<file path="src/rtl/calc_parser.sv">
// Byte-serial ASCII expression parser that feeds the calculator ALU.
// Turns "<A><op><B>=" into binary operands, an op code and a hex/dec flag.
module calc_parser #(
  parameter int W = 16
) (
  input  logic         clk,
  input  logic         rst_n,
  input  logic [7:0]   rx_data,
  input  logic         rx_valid,
  output logic         rx_ready,
  output logic [W-1:0] a,
  output logic [W-1:0] b,
  output logic [1:0]   op,
  output logic         data_type,
  output logic         parser_done,
  output logic         parse_err
);
  localparam logic [7:0] CH_ESC   = 8'h1B;
  localparam logic [7:0] CH_SPACE = 8'h20;
  localparam logic [7:0] CH_EQ    = 8'h3D;
  localparam logic [7:0] CH_PLUS  = 8'h2B;
  localparam logic [7:0] CH_MINUS = 8'h2D;
  localparam logic [7:0] CH_MUL   = 8'h2A;
  localparam logic [7:0] CH_DIV   = 8'h2F;
  localparam logic [7:0] CH_XL    = 8'h78;
  localparam logic [7:0] CH_XU    = 8'h58;

  typedef enum logic [2:0] {IDLE, OPA, OPB, DONE, ERR} state_t;

  state_t       state_q, state_d;
  logic [W-1:0] acc_a_q, acc_a_d;
  logic [W-1:0] acc_b_q, acc_b_d;
  logic [3:0]   cnt_q, cnt_d;
  logic         hex_q, hex_d;
  logic [1:0]   opc_q, opc_d;
  logic [W-1:0] a_q, a_d;
  logic [W-1:0] b_q, b_d;
  logic [1:0]   op_q, op_d;
  logic         dt_q, dt_d;

  logic         consume;
  logic         is_dec;
  logic         is_hex_letter;
  logic         is_op;
  logic         is_x;
  logic         digit_ok;
  logic [3:0]   dig;
  logic [1:0]   op_code;
  logic [W-1:0] acc_sel;
  logic [W+3:0] acc_ext;
  logic [W+3:0] acc_next;
  logic         ovf;
  logic [3:0]   cnt_inc;

  always_comb begin
    is_dec        = (rx_data >= 8'h30) && (rx_data <= 8'h39);
    is_hex_letter = 1'b0;
    dig           = rx_data[3:0];
    // 'a'-'f' and 'A'-'F' both have low nibble 1..6, so +9 gives 10..15
    if (((rx_data >= 8'h61) && (rx_data <= 8'h66)) ||
        ((rx_data >= 8'h41) && (rx_data <= 8'h46))) begin
      is_hex_letter = 1'b1;
      dig           = rx_data[3:0] + 4'd9;
    end
    is_x    = (rx_data == CH_XL) || (rx_data == CH_XU);
    is_op   = 1'b1;
    op_code = 2'b00;
    case (rx_data)
      CH_PLUS:  op_code = 2'b00;
      CH_MINUS: op_code = 2'b01;
      CH_MUL:   op_code = 2'b10;
      CH_DIV:   op_code = 2'b11;
      default:  is_op   = 1'b0;
    endcase
    digit_ok = is_dec | (hex_q & is_hex_letter);
  end

  // Four spare bits hold the largest acc*16+15, so overflow is just the top nibble.
  assign acc_sel  = (state_q == OPB) ? acc_b_q : acc_a_q;
  assign acc_ext  = {4'b0000, acc_sel};
  assign acc_next = (hex_q ? (acc_ext << 4) : ((acc_ext << 3) + (acc_ext << 1)))
                    + {{W{1'b0}}, dig};
  assign ovf      = |acc_next[W+3:W];
  assign cnt_inc  = (cnt_q == 4'hF) ? cnt_q : cnt_q + 4'd1;
  assign consume  = rx_valid & rx_ready;

  always_ff @(posedge clk or negedge rst_n) begin
    if (!rst_n) begin
      state_q <= IDLE;
      acc_a_q <= '0;
      acc_b_q <= '0;
      cnt_q   <= '0;
      hex_q   <= 1'b0;
      opc_q   <= 2'b00;
      a_q     <= '0;
      b_q     <= '0;
      op_q    <= 2'b00;
      dt_q    <= 1'b0;
    end else begin
      state_q <= state_d;
      acc_a_q <= acc_a_d;
      acc_b_q <= acc_b_d;
      cnt_q   <= cnt_d;
      hex_q   <= hex_d;
      opc_q   <= opc_d;
      a_q     <= a_d;
      b_q     <= b_d;
      op_q    <= op_d;
      dt_q    <= dt_d;
    end
  end

  always_comb begin
    state_d = state_q;
    acc_a_d = acc_a_q;
    acc_b_d = acc_b_q;
    cnt_d   = cnt_q;
    hex_d   = hex_q;
    opc_d   = opc_q;
    a_d     = a_q;
    b_d     = b_q;
    op_d    = op_q;
    dt_d    = dt_q;
    case (state_q)
      DONE, ERR: begin
        state_d = IDLE;
        acc_a_d = '0;
        acc_b_d = '0;
        cnt_d   = '0;
      end
      default: begin
        if (consume) begin
          if (rx_data == CH_ESC) begin
            state_d = IDLE;
            acc_a_d = '0;
            acc_b_d = '0;
            cnt_d   = '0;
          end else if (rx_data != CH_SPACE) begin
            case (state_q)
              IDLE: begin
                if (is_x) begin
                  hex_d   = 1'b1;
                  acc_a_d = '0;
                  cnt_d   = '0;
                  state_d = OPA;
                end else if (is_dec) begin
                  hex_d   = 1'b0;
                  acc_a_d = {{(W-4){1'b0}}, dig};
                  cnt_d   = 4'd1;
                  state_d = OPA;
                end else begin
                  state_d = ERR;
                end
              end
              OPA: begin
                if (digit_ok) begin
                  if (ovf) begin
                    state_d = ERR;
                  end else begin
                    acc_a_d = acc_next[W-1:0];
                    cnt_d   = cnt_inc;
                  end
                end else if (is_op && (cnt_q != 4'd0)) begin
                  opc_d   = op_code;
                  acc_b_d = '0;
                  cnt_d   = '0;
                  state_d = OPB;
                end else begin
                  state_d = ERR;
                end
              end
              OPB: begin
                if (digit_ok) begin
                  if (ovf) begin
                    state_d = ERR;
                  end else begin
                    acc_b_d = acc_next[W-1:0];
                    cnt_d   = cnt_inc;
                  end
                end else if ((rx_data == CH_EQ) && (cnt_q != 4'd0) &&
                             !((opc_q == 2'b11) && (acc_b_q == '0))) begin
                  // Divide-by-zero is rejected here since the ALU has no guard.
                  a_d     = acc_a_q;
                  b_d     = acc_b_q;
                  op_d    = opc_q;
                  dt_d    = hex_q;
                  state_d = DONE;
                end else begin
                  state_d = ERR;
                end
              end
              default: state_d = IDLE;
            endcase
          end
        end
      end
    endcase
  end

  always_comb begin
    rx_ready    = (state_q == IDLE) || (state_q == OPA) || (state_q == OPB);
    parser_done = (state_q == DONE);
    parse_err   = (state_q == ERR);
  end

  assign a         = a_q;
  assign b         = b_q;
  assign op        = op_q;
  assign data_type = dt_q;

  assert property (@(posedge clk) disable iff (!rst_n) !(parser_done && parse_err));

endmodule

</file>
<file path="config.mk">
export PLATFORM = asap7
export DESIGN_NAME = calc_parser
export DESIGN_NICKNAME = d
export VERILOG_FILES = /design/src/rtl/calc_parser.sv
export SDC_FILE = /design/constraint.sdc
export NUM_CORES = 1
export LEC_CHECK = 0
export ABC_AREA = 1
export BUFFER_PORTS_ARGS = -buffer_cell BUFx2_ASAP7_75t_R
export CAP_MARGIN = 5
export CORE_MARGIN = 3
export CORE_UTILIZATION = 50
export CORNER = TC
export CTS_BUF_LIST = BUFx16f_ASAP7_75t_R
export DETAILED_ROUTE_END_ITERATION = 6
export MAX_ROUTING_LAYER = M5
export PLACE_DENSITY_LB_ADDON = 0.05
export SYNTH_ARGS = -nofsm -noshare
export SYNTH_HDL_FRONTEND = slang
export SYNTH_SLANG_ARGS = --single-unit
export TNS_END_PERCENT = 10
</file>
<file path="constraint.sdc">
# times in ps, capacitances in fF
create_clock -name clk -period 705 [get_ports clk]
set_input_delay 70.5 -clock clk [delete_from_list [all_inputs] [get_ports clk]]
set_output_delay 70.5 -clock clk [all_outputs]
set_load 1 [all_outputs]
</file>
==> impl_metrics.tcl, run 1 <==
set metrics [dict create \
    first_pass_iters 3 \
    crit_chain "AND2x4 -> NAND2x2 -> BUFx6f -> OAI21x1 -> XOR2x2 -> INVx1 -> NOR2x1 -> AOI21x1 -> INVx1 -> OAI21x1 -> NAND2x1 -> AOI21x1 -> INVx1 -> NOR2x1 -> NAND2x1 -> OAI21x1 -> AOI21x1 -> BUFx6f -> OR2x2 -> NAND2x1" \
    core-area_um2 194 \
    numCtsBuffers 9 \
    ys_seq_area_share_pct 29.1 \
    grtUsageTotal_pct 8.11 \
    whs_ps 65.0 \
    synthDistinctLibCells 36 \
    slowest_stage "DFFASRHQNx1" \
    crit_fanout 29 \
    rsz0062_at_grt "no" \
    finalHoldViolCount 0 \
    fmax_mhz 1500 \
    hp-start "acc_b_q[7]" \
    maxCapViolCount 0 \
    ir_drop_v 0.00235 \
    cts_resized 0 \
    cts_max_path_buffers 2 \
    cts_tree "built" \
    r2r_setup_slack_ps 37 \
    initial_utilization_pct 51.6 \
    clkTransAtPathRegs_ps 12 \
    drcViolationCount 0 \
    stdcell_area_um2 112 \
    vias 7027 \
    synth.area.top_cells "DFFASRHQNx1, OAI21x1, NOR2x1, NAND2x1, AOI21x1" \
    grt_pass1_wl_mm 3.35 \
    routed_wl_mm 2.12 \
    htree_levels 3 \
    final_util_pct 57.6 \
    min_period_ps 668 \
    die_width_um 20.2 \
    yosysTopAreaCell "DFFASRHQNx1" \
    die_area_um2 406 \
    gp_congestion 0.633 \
    mostFrequentLayoutCells "INVx1, NOR2x1, OAI21x1" \
    p_leak_nw 87.7 \
    ios 49 \
    portBuffers 48 \
    timing.rr.end "acc_a_q[13]" \
    cts.sinks 77 \
    antenna_cells 0 \
    ant_nets 0 \
    avgSynthCellArea_um2 0.124 \
    reg2reg_from "state_q[0]" \
    netlist_area_um2 100 \
    max_slew_margin_pct 16.5 \
    rr_worst_depth 20 \
    areaGrowthSynthToFinish_pct 11.5 \
    cp_top_family "simple AND/OR/NAND/NOR gates" \
    drtIter0Drc 141 \
    maxSlewViolCount 0 \
    crit_path_start_kind "register" \
    via_per_inst 6.82 \
    grt_pass1_vias 6261 \
    skew_ps 8.75 \
    cts_root_buf "BUFx16f" \
    hpwl_mm 1.72 \
    ys_ff_latch 77 \
    num_rows 51 \
    layout-drive-gt1-share_pct 20.5 \
    yosys_warnings 1 \
    cp_slowest_stage_delay_ps 83 \
    placed_area_um2 108 \
    cp_num_buf_inv 5 \
    critPathRequiredTime_ps 737 \
    arrival_ps 700 \
    worst_slew_pin_slew_ps 267 \
    cp-startpoint "state_q[0]" \
    die_h_um 20.2 \
    layout.cells.most_common "INVx1" \
    min_period_over_period_pct 94.7 \
    overflow 0 \
    netlist_instances 810 \
    clk_latency_ps 53 \
    hold_path_end "acc_b_q[7]" \
    status "finished, final reports clean" \
    critPathKind "reg2reg" \
    cp-end-kind "register" \
    fin_nets 938 \
    grt_max_degree 78 \
    hold_class "reg2reg" \
    synth.top_cell.area_share_pct 29.1 \
    final.setup.tns_ps 0 \
    hold_depth 1 \
    routedWlPerCell_um 2.06 \
    setup_viol_count_final 0 \
    pwr_density_cell_mw_per_mm2 7790 \
]
worst reg2reg max path, stage by stage (launching register included):
cell         delay (ps)
DFFASRHQNx1          83
AND2x4               35
NAND2x2              42
BUFx6f               43
OAI21x1              47
XOR2x2               55
INVx1                19
NOR2x1               23
AOI21x1              26
INVx1                21
OAI21x1              17
NAND2x1              14
AOI21x1              19
INVx1                24
NOR2x1               18
NAND2x1              15
OAI21x1              38
AOI21x1              20
BUFx6f               39
OR2x2                41
NAND2x1              12
timing repair:
item | in CTS | in global routing
setup endpoints to repair | 0 | 5
hold endpoints to repair | 0 | 0
setup buffers | 0 | 2
hold buffers | 0 | 0
power by group:
part / switching, mW / internal (mW)
Clock: 0.0616 / 0.0925
Sequential: 0.0233 / 0.105
Combinational: 0.377 / 0.212
worst max-delay path by stage:
stage | endpoint | cells past startpoint
4_1_cts | acc_b_q[4] | 19
5_1_grt | acc_a_q[13] | 20
3_5_place_dp | acc_a_q[10] | 20
3_3_place_gp | acc_a_q[12] | 20
2_1_floorplan | acc_b_q[3] | 22
6_report | acc_a_q[13] | 20
synthesized netlist by cell type:
library cell,number
OAI21x1,90
BUFx3,9
AND2x2,24
OR5x1,2
TIEHIx1,1
DFFASRHQNx1,77
NAND3x1,30
OR4x1,7
MAJx2,1
NOR2x1,109
BUFx6f,5
OR2x2,8
AND5x1,2
BUFx4f,1
AO221x1,1
AOI22x1,1
AND3x1,15
AND2x4,1
INVx2,3
NAND2x2,17
BUFx2,19
OR3x1,11
XOR2x1,1
AO21x1,53
OA21x2,13
AOI21x1,50
OAI22x1,2
XOR2x2,33
OA211x2,4
FAx1,3
INVx1,114
NAND2x1,86
XNOR2x2,4
NOR2x2,5
NOR3x1,5
AND4x1,3
sequential cells by signal, indices dropped and copies added, names as in the netlist:
signal,cells
hex_q,1
acc_b_q,16
a,16
opc_q,2
acc_a_q,16
op,2
cnt_q,4
b,16
state_q,3
data_type,1
cell type report:
type	count	area (um2)
tie cells	77	3.37
clock inverters	7	0.627
clock buffers	9	2.89
repair buffers	61	4.75
fillers	1083	82.3
flip-flops and latches	77	29.2
well taps	102	2.97
multi-input cells	581	62.8
inverters	117	5.16
metrics by stage:
stage                     power [mW]  setup slack, ps  std cells
after detailed placement       0.715             35.8       1013
after global routing           0.904             6.06       1031
after global placement         0.710             46.6       1013
final                          0.871             37.2       1031
after floorplan                0.653             72.4        886
after CTS                      0.870             37.6       1029
per-layer routing:
metal	up-vias	global-route usage [%]	wire, um
M1	2741	-	-
M2	3939	15.9	935
M3	306	11.8	993
M4	41	1.20	142
M5	0	1.32	49
M6	0	-	0
M7	-	-	0
cells by family after synthesis:
group	Yosys count	synth area share, %
simple gates	325	32.5
compound gates	214	23.3
buf+inv	151	8.16
flops	77	29.1
xor+xnor	38	6.10
fa+ha+maj	4	0.742
other cells	1	0.0437
Note: power is estimated with default switching activity, not from simulation.
==> run 2, diff against run 1 <==
--- a/config.mk
+++ b/config.mk
@@ -8,10 +8,8 @@
 export ABC_AREA = 1
 export BUFFER_PORTS_ARGS = -buffer_cell BUFx2_ASAP7_75t_R
 export CAP_MARGIN = 5
-export CORE_MARGIN = 3
 export CORE_UTILIZATION = 50
 export CORNER = TC
-export CTS_BUF_LIST = BUFx16f_ASAP7_75t_R
 export DETAILED_ROUTE_END_ITERATION = 6
 export MAX_ROUTING_LAYER = M5
 export PLACE_DENSITY_LB_ADDON = 0.05
==> impl_metrics.tcl, run 2 (synthesis gave the netlist of run 1 again) <==
set metrics [dict create \
    status "finished, final reports clean" \
    die_h_um 16.2 \
    vias 7008 \
    antenna_cells 0 \
    drtIter0Drc 70 \
    routedWlPerCell_um 1.94 \
    grt_max_degree 47 \
    htree_levels 3 \
    setup_viol_count_final 0 \
    placed_area_um2 108 \
    worst_slew_pin_slew_ps 232 \
    p_leak_nw 85.1 \
    hpwl_mm 1.64 \
    clkTransAtPathRegs_ps 30 \
    maxSlewViolCount 0 \
    final_util_pct 56.0 \
    pwr_density_cell_mw_per_mm2 7220 \
    grt_pass1_vias 6608 \
    rr_worst_depth 20 \
    r2r_setup_slack_ps 32 \
    ios 49 \
    whs_ps 19.1 \
    ant_nets 0 \
    final.setup.tns_ps 0 \
    cts_root_buf "BUFx4" \
    skew_ps 5.64 \
    cp-startpoint "state_q[0]" \
    max_slew_margin_pct 27.6 \
    portBuffers 48 \
    stdcell_area_um2 111 \
    arrival_ps 721 \
    grt_pass1_wl_mm 3.31 \
    crit_path_start_kind "register" \
    crit_fanout 29 \
    fmax_mhz 1490 \
    timing.rr.end "acc_a_q[13]" \
    dp_slack_ps 38.8 \
    timing.final.ws_setup_ps 31.7 \
    maxCapViolCount 0 \
    ir_drop_v 0.00212 \
    numCtsBuffers 9 \
    die_width_um 16.2 \
    drcViolationCount 0 \
    cp-end-kind "register" \
    dpl.cell_count 1018 \
    min_period_over_period_pct 95.5 \
    stdcell_count 1037 \
    cts_max_path_buffers 2 \
    critPathKind "reg2reg" \
    finalHoldViolCount 0 \
    gp_congestion 0.612 \
    fin_nets 942 \
    routed_wl_mm 2.01 \
    initial_utilization_pct 50.6 \
    num_rows 52 \
    rsz0062_at_grt "no" \
    hold_buffers 0 \
    cts.sinks 77 \
    hold_class "in2async" \
    min_period_ps 673 \
    critPathRequiredTime_ps 752 \
    layout-drive-gt1-share_pct 20.8 \
    clk_latency_ps 66 \
    overflow 0 \
    areaGrowthSynthToFinish_pct 10.5 \
    via_per_inst 6.76 \
    core-area_um2 198 \
    cts_tree "built" \
    layout.cells.most_common "INVx1" \
    die_area_um2 261 \
    reg2reg_from "state_q[0]" \
    power.total_mw 0.799 \
    first_pass_iters 4 \
    grtUsageTotal_pct 12.6 \
    mostFrequentLayoutCells "INVx1, NOR2x1, OAI21x1" \
]
[run 2: power by group]
group          leakage (nW)  total [mW]  internal (mW)  switching [mW]
sequential             11.2       0.127          0.103          0.0233
combinational          72.0       0.589          0.214           0.374
clock                  1.93      0.0833         0.0291          0.0542
[run 2: repair_timing]
action                     4_1_cts  5_1_grt
setup buffers                    0        3
resized for setup                0        0
setup endpoints to repair        0        2
[run 2: worst max path at each step]
stage                        to  slack (ps)
CTS                 acc_a_q[13]          32
global route        acc_a_q[12]           6
global placement    acc_b_q[14]          53
floorplan            acc_b_q[3]          72
detailed placement  acc_a_q[14]          39
finish              acc_a_q[13]          32
[run 2: final cells by class]
cell class	instances	area (um2)
clock buffer	9	0.919
tie	77	3.37
clock inverter	7	1.12
tap	104	3.03
timing repair buffer	65	5.16
inverter	117	5.16
multi-input combinational	581	62.8
sequential	77	29.2
fill	1133	87.1
[run 2: layer usage]
layer | up-vias | wire (um) | global-route usage, %
M1 | 2749 | - | -
M2 | 3896 | 832 | 23.7
M3 | 322 | 977 | 19.4
M4 | 41 | 167 | 2.14
M5 | 0 | 37 | 1.78
M6 | 0 | 0 | -
M7 | - | 0 | -
[run 2: worst max-delay path: stages, from the launching register on]
cell,delay (ps)
DFFASRHQNx1,89
AND2x4,35
NAND2x2,35
BUFx6f,41
OAI21x1,45
XOR2x2,53
INVx1,19
NOR2x1,23
AOI21x1,26
INVx1,22
OAI21x1,18
NAND2x1,12
AOI21x1,18
INVx1,23
NOR2x1,18
NAND2x1,15
OAI21x1,36
AOI21x1,19
BUFx6f,38
OR2x2,35
NAND2x1,12
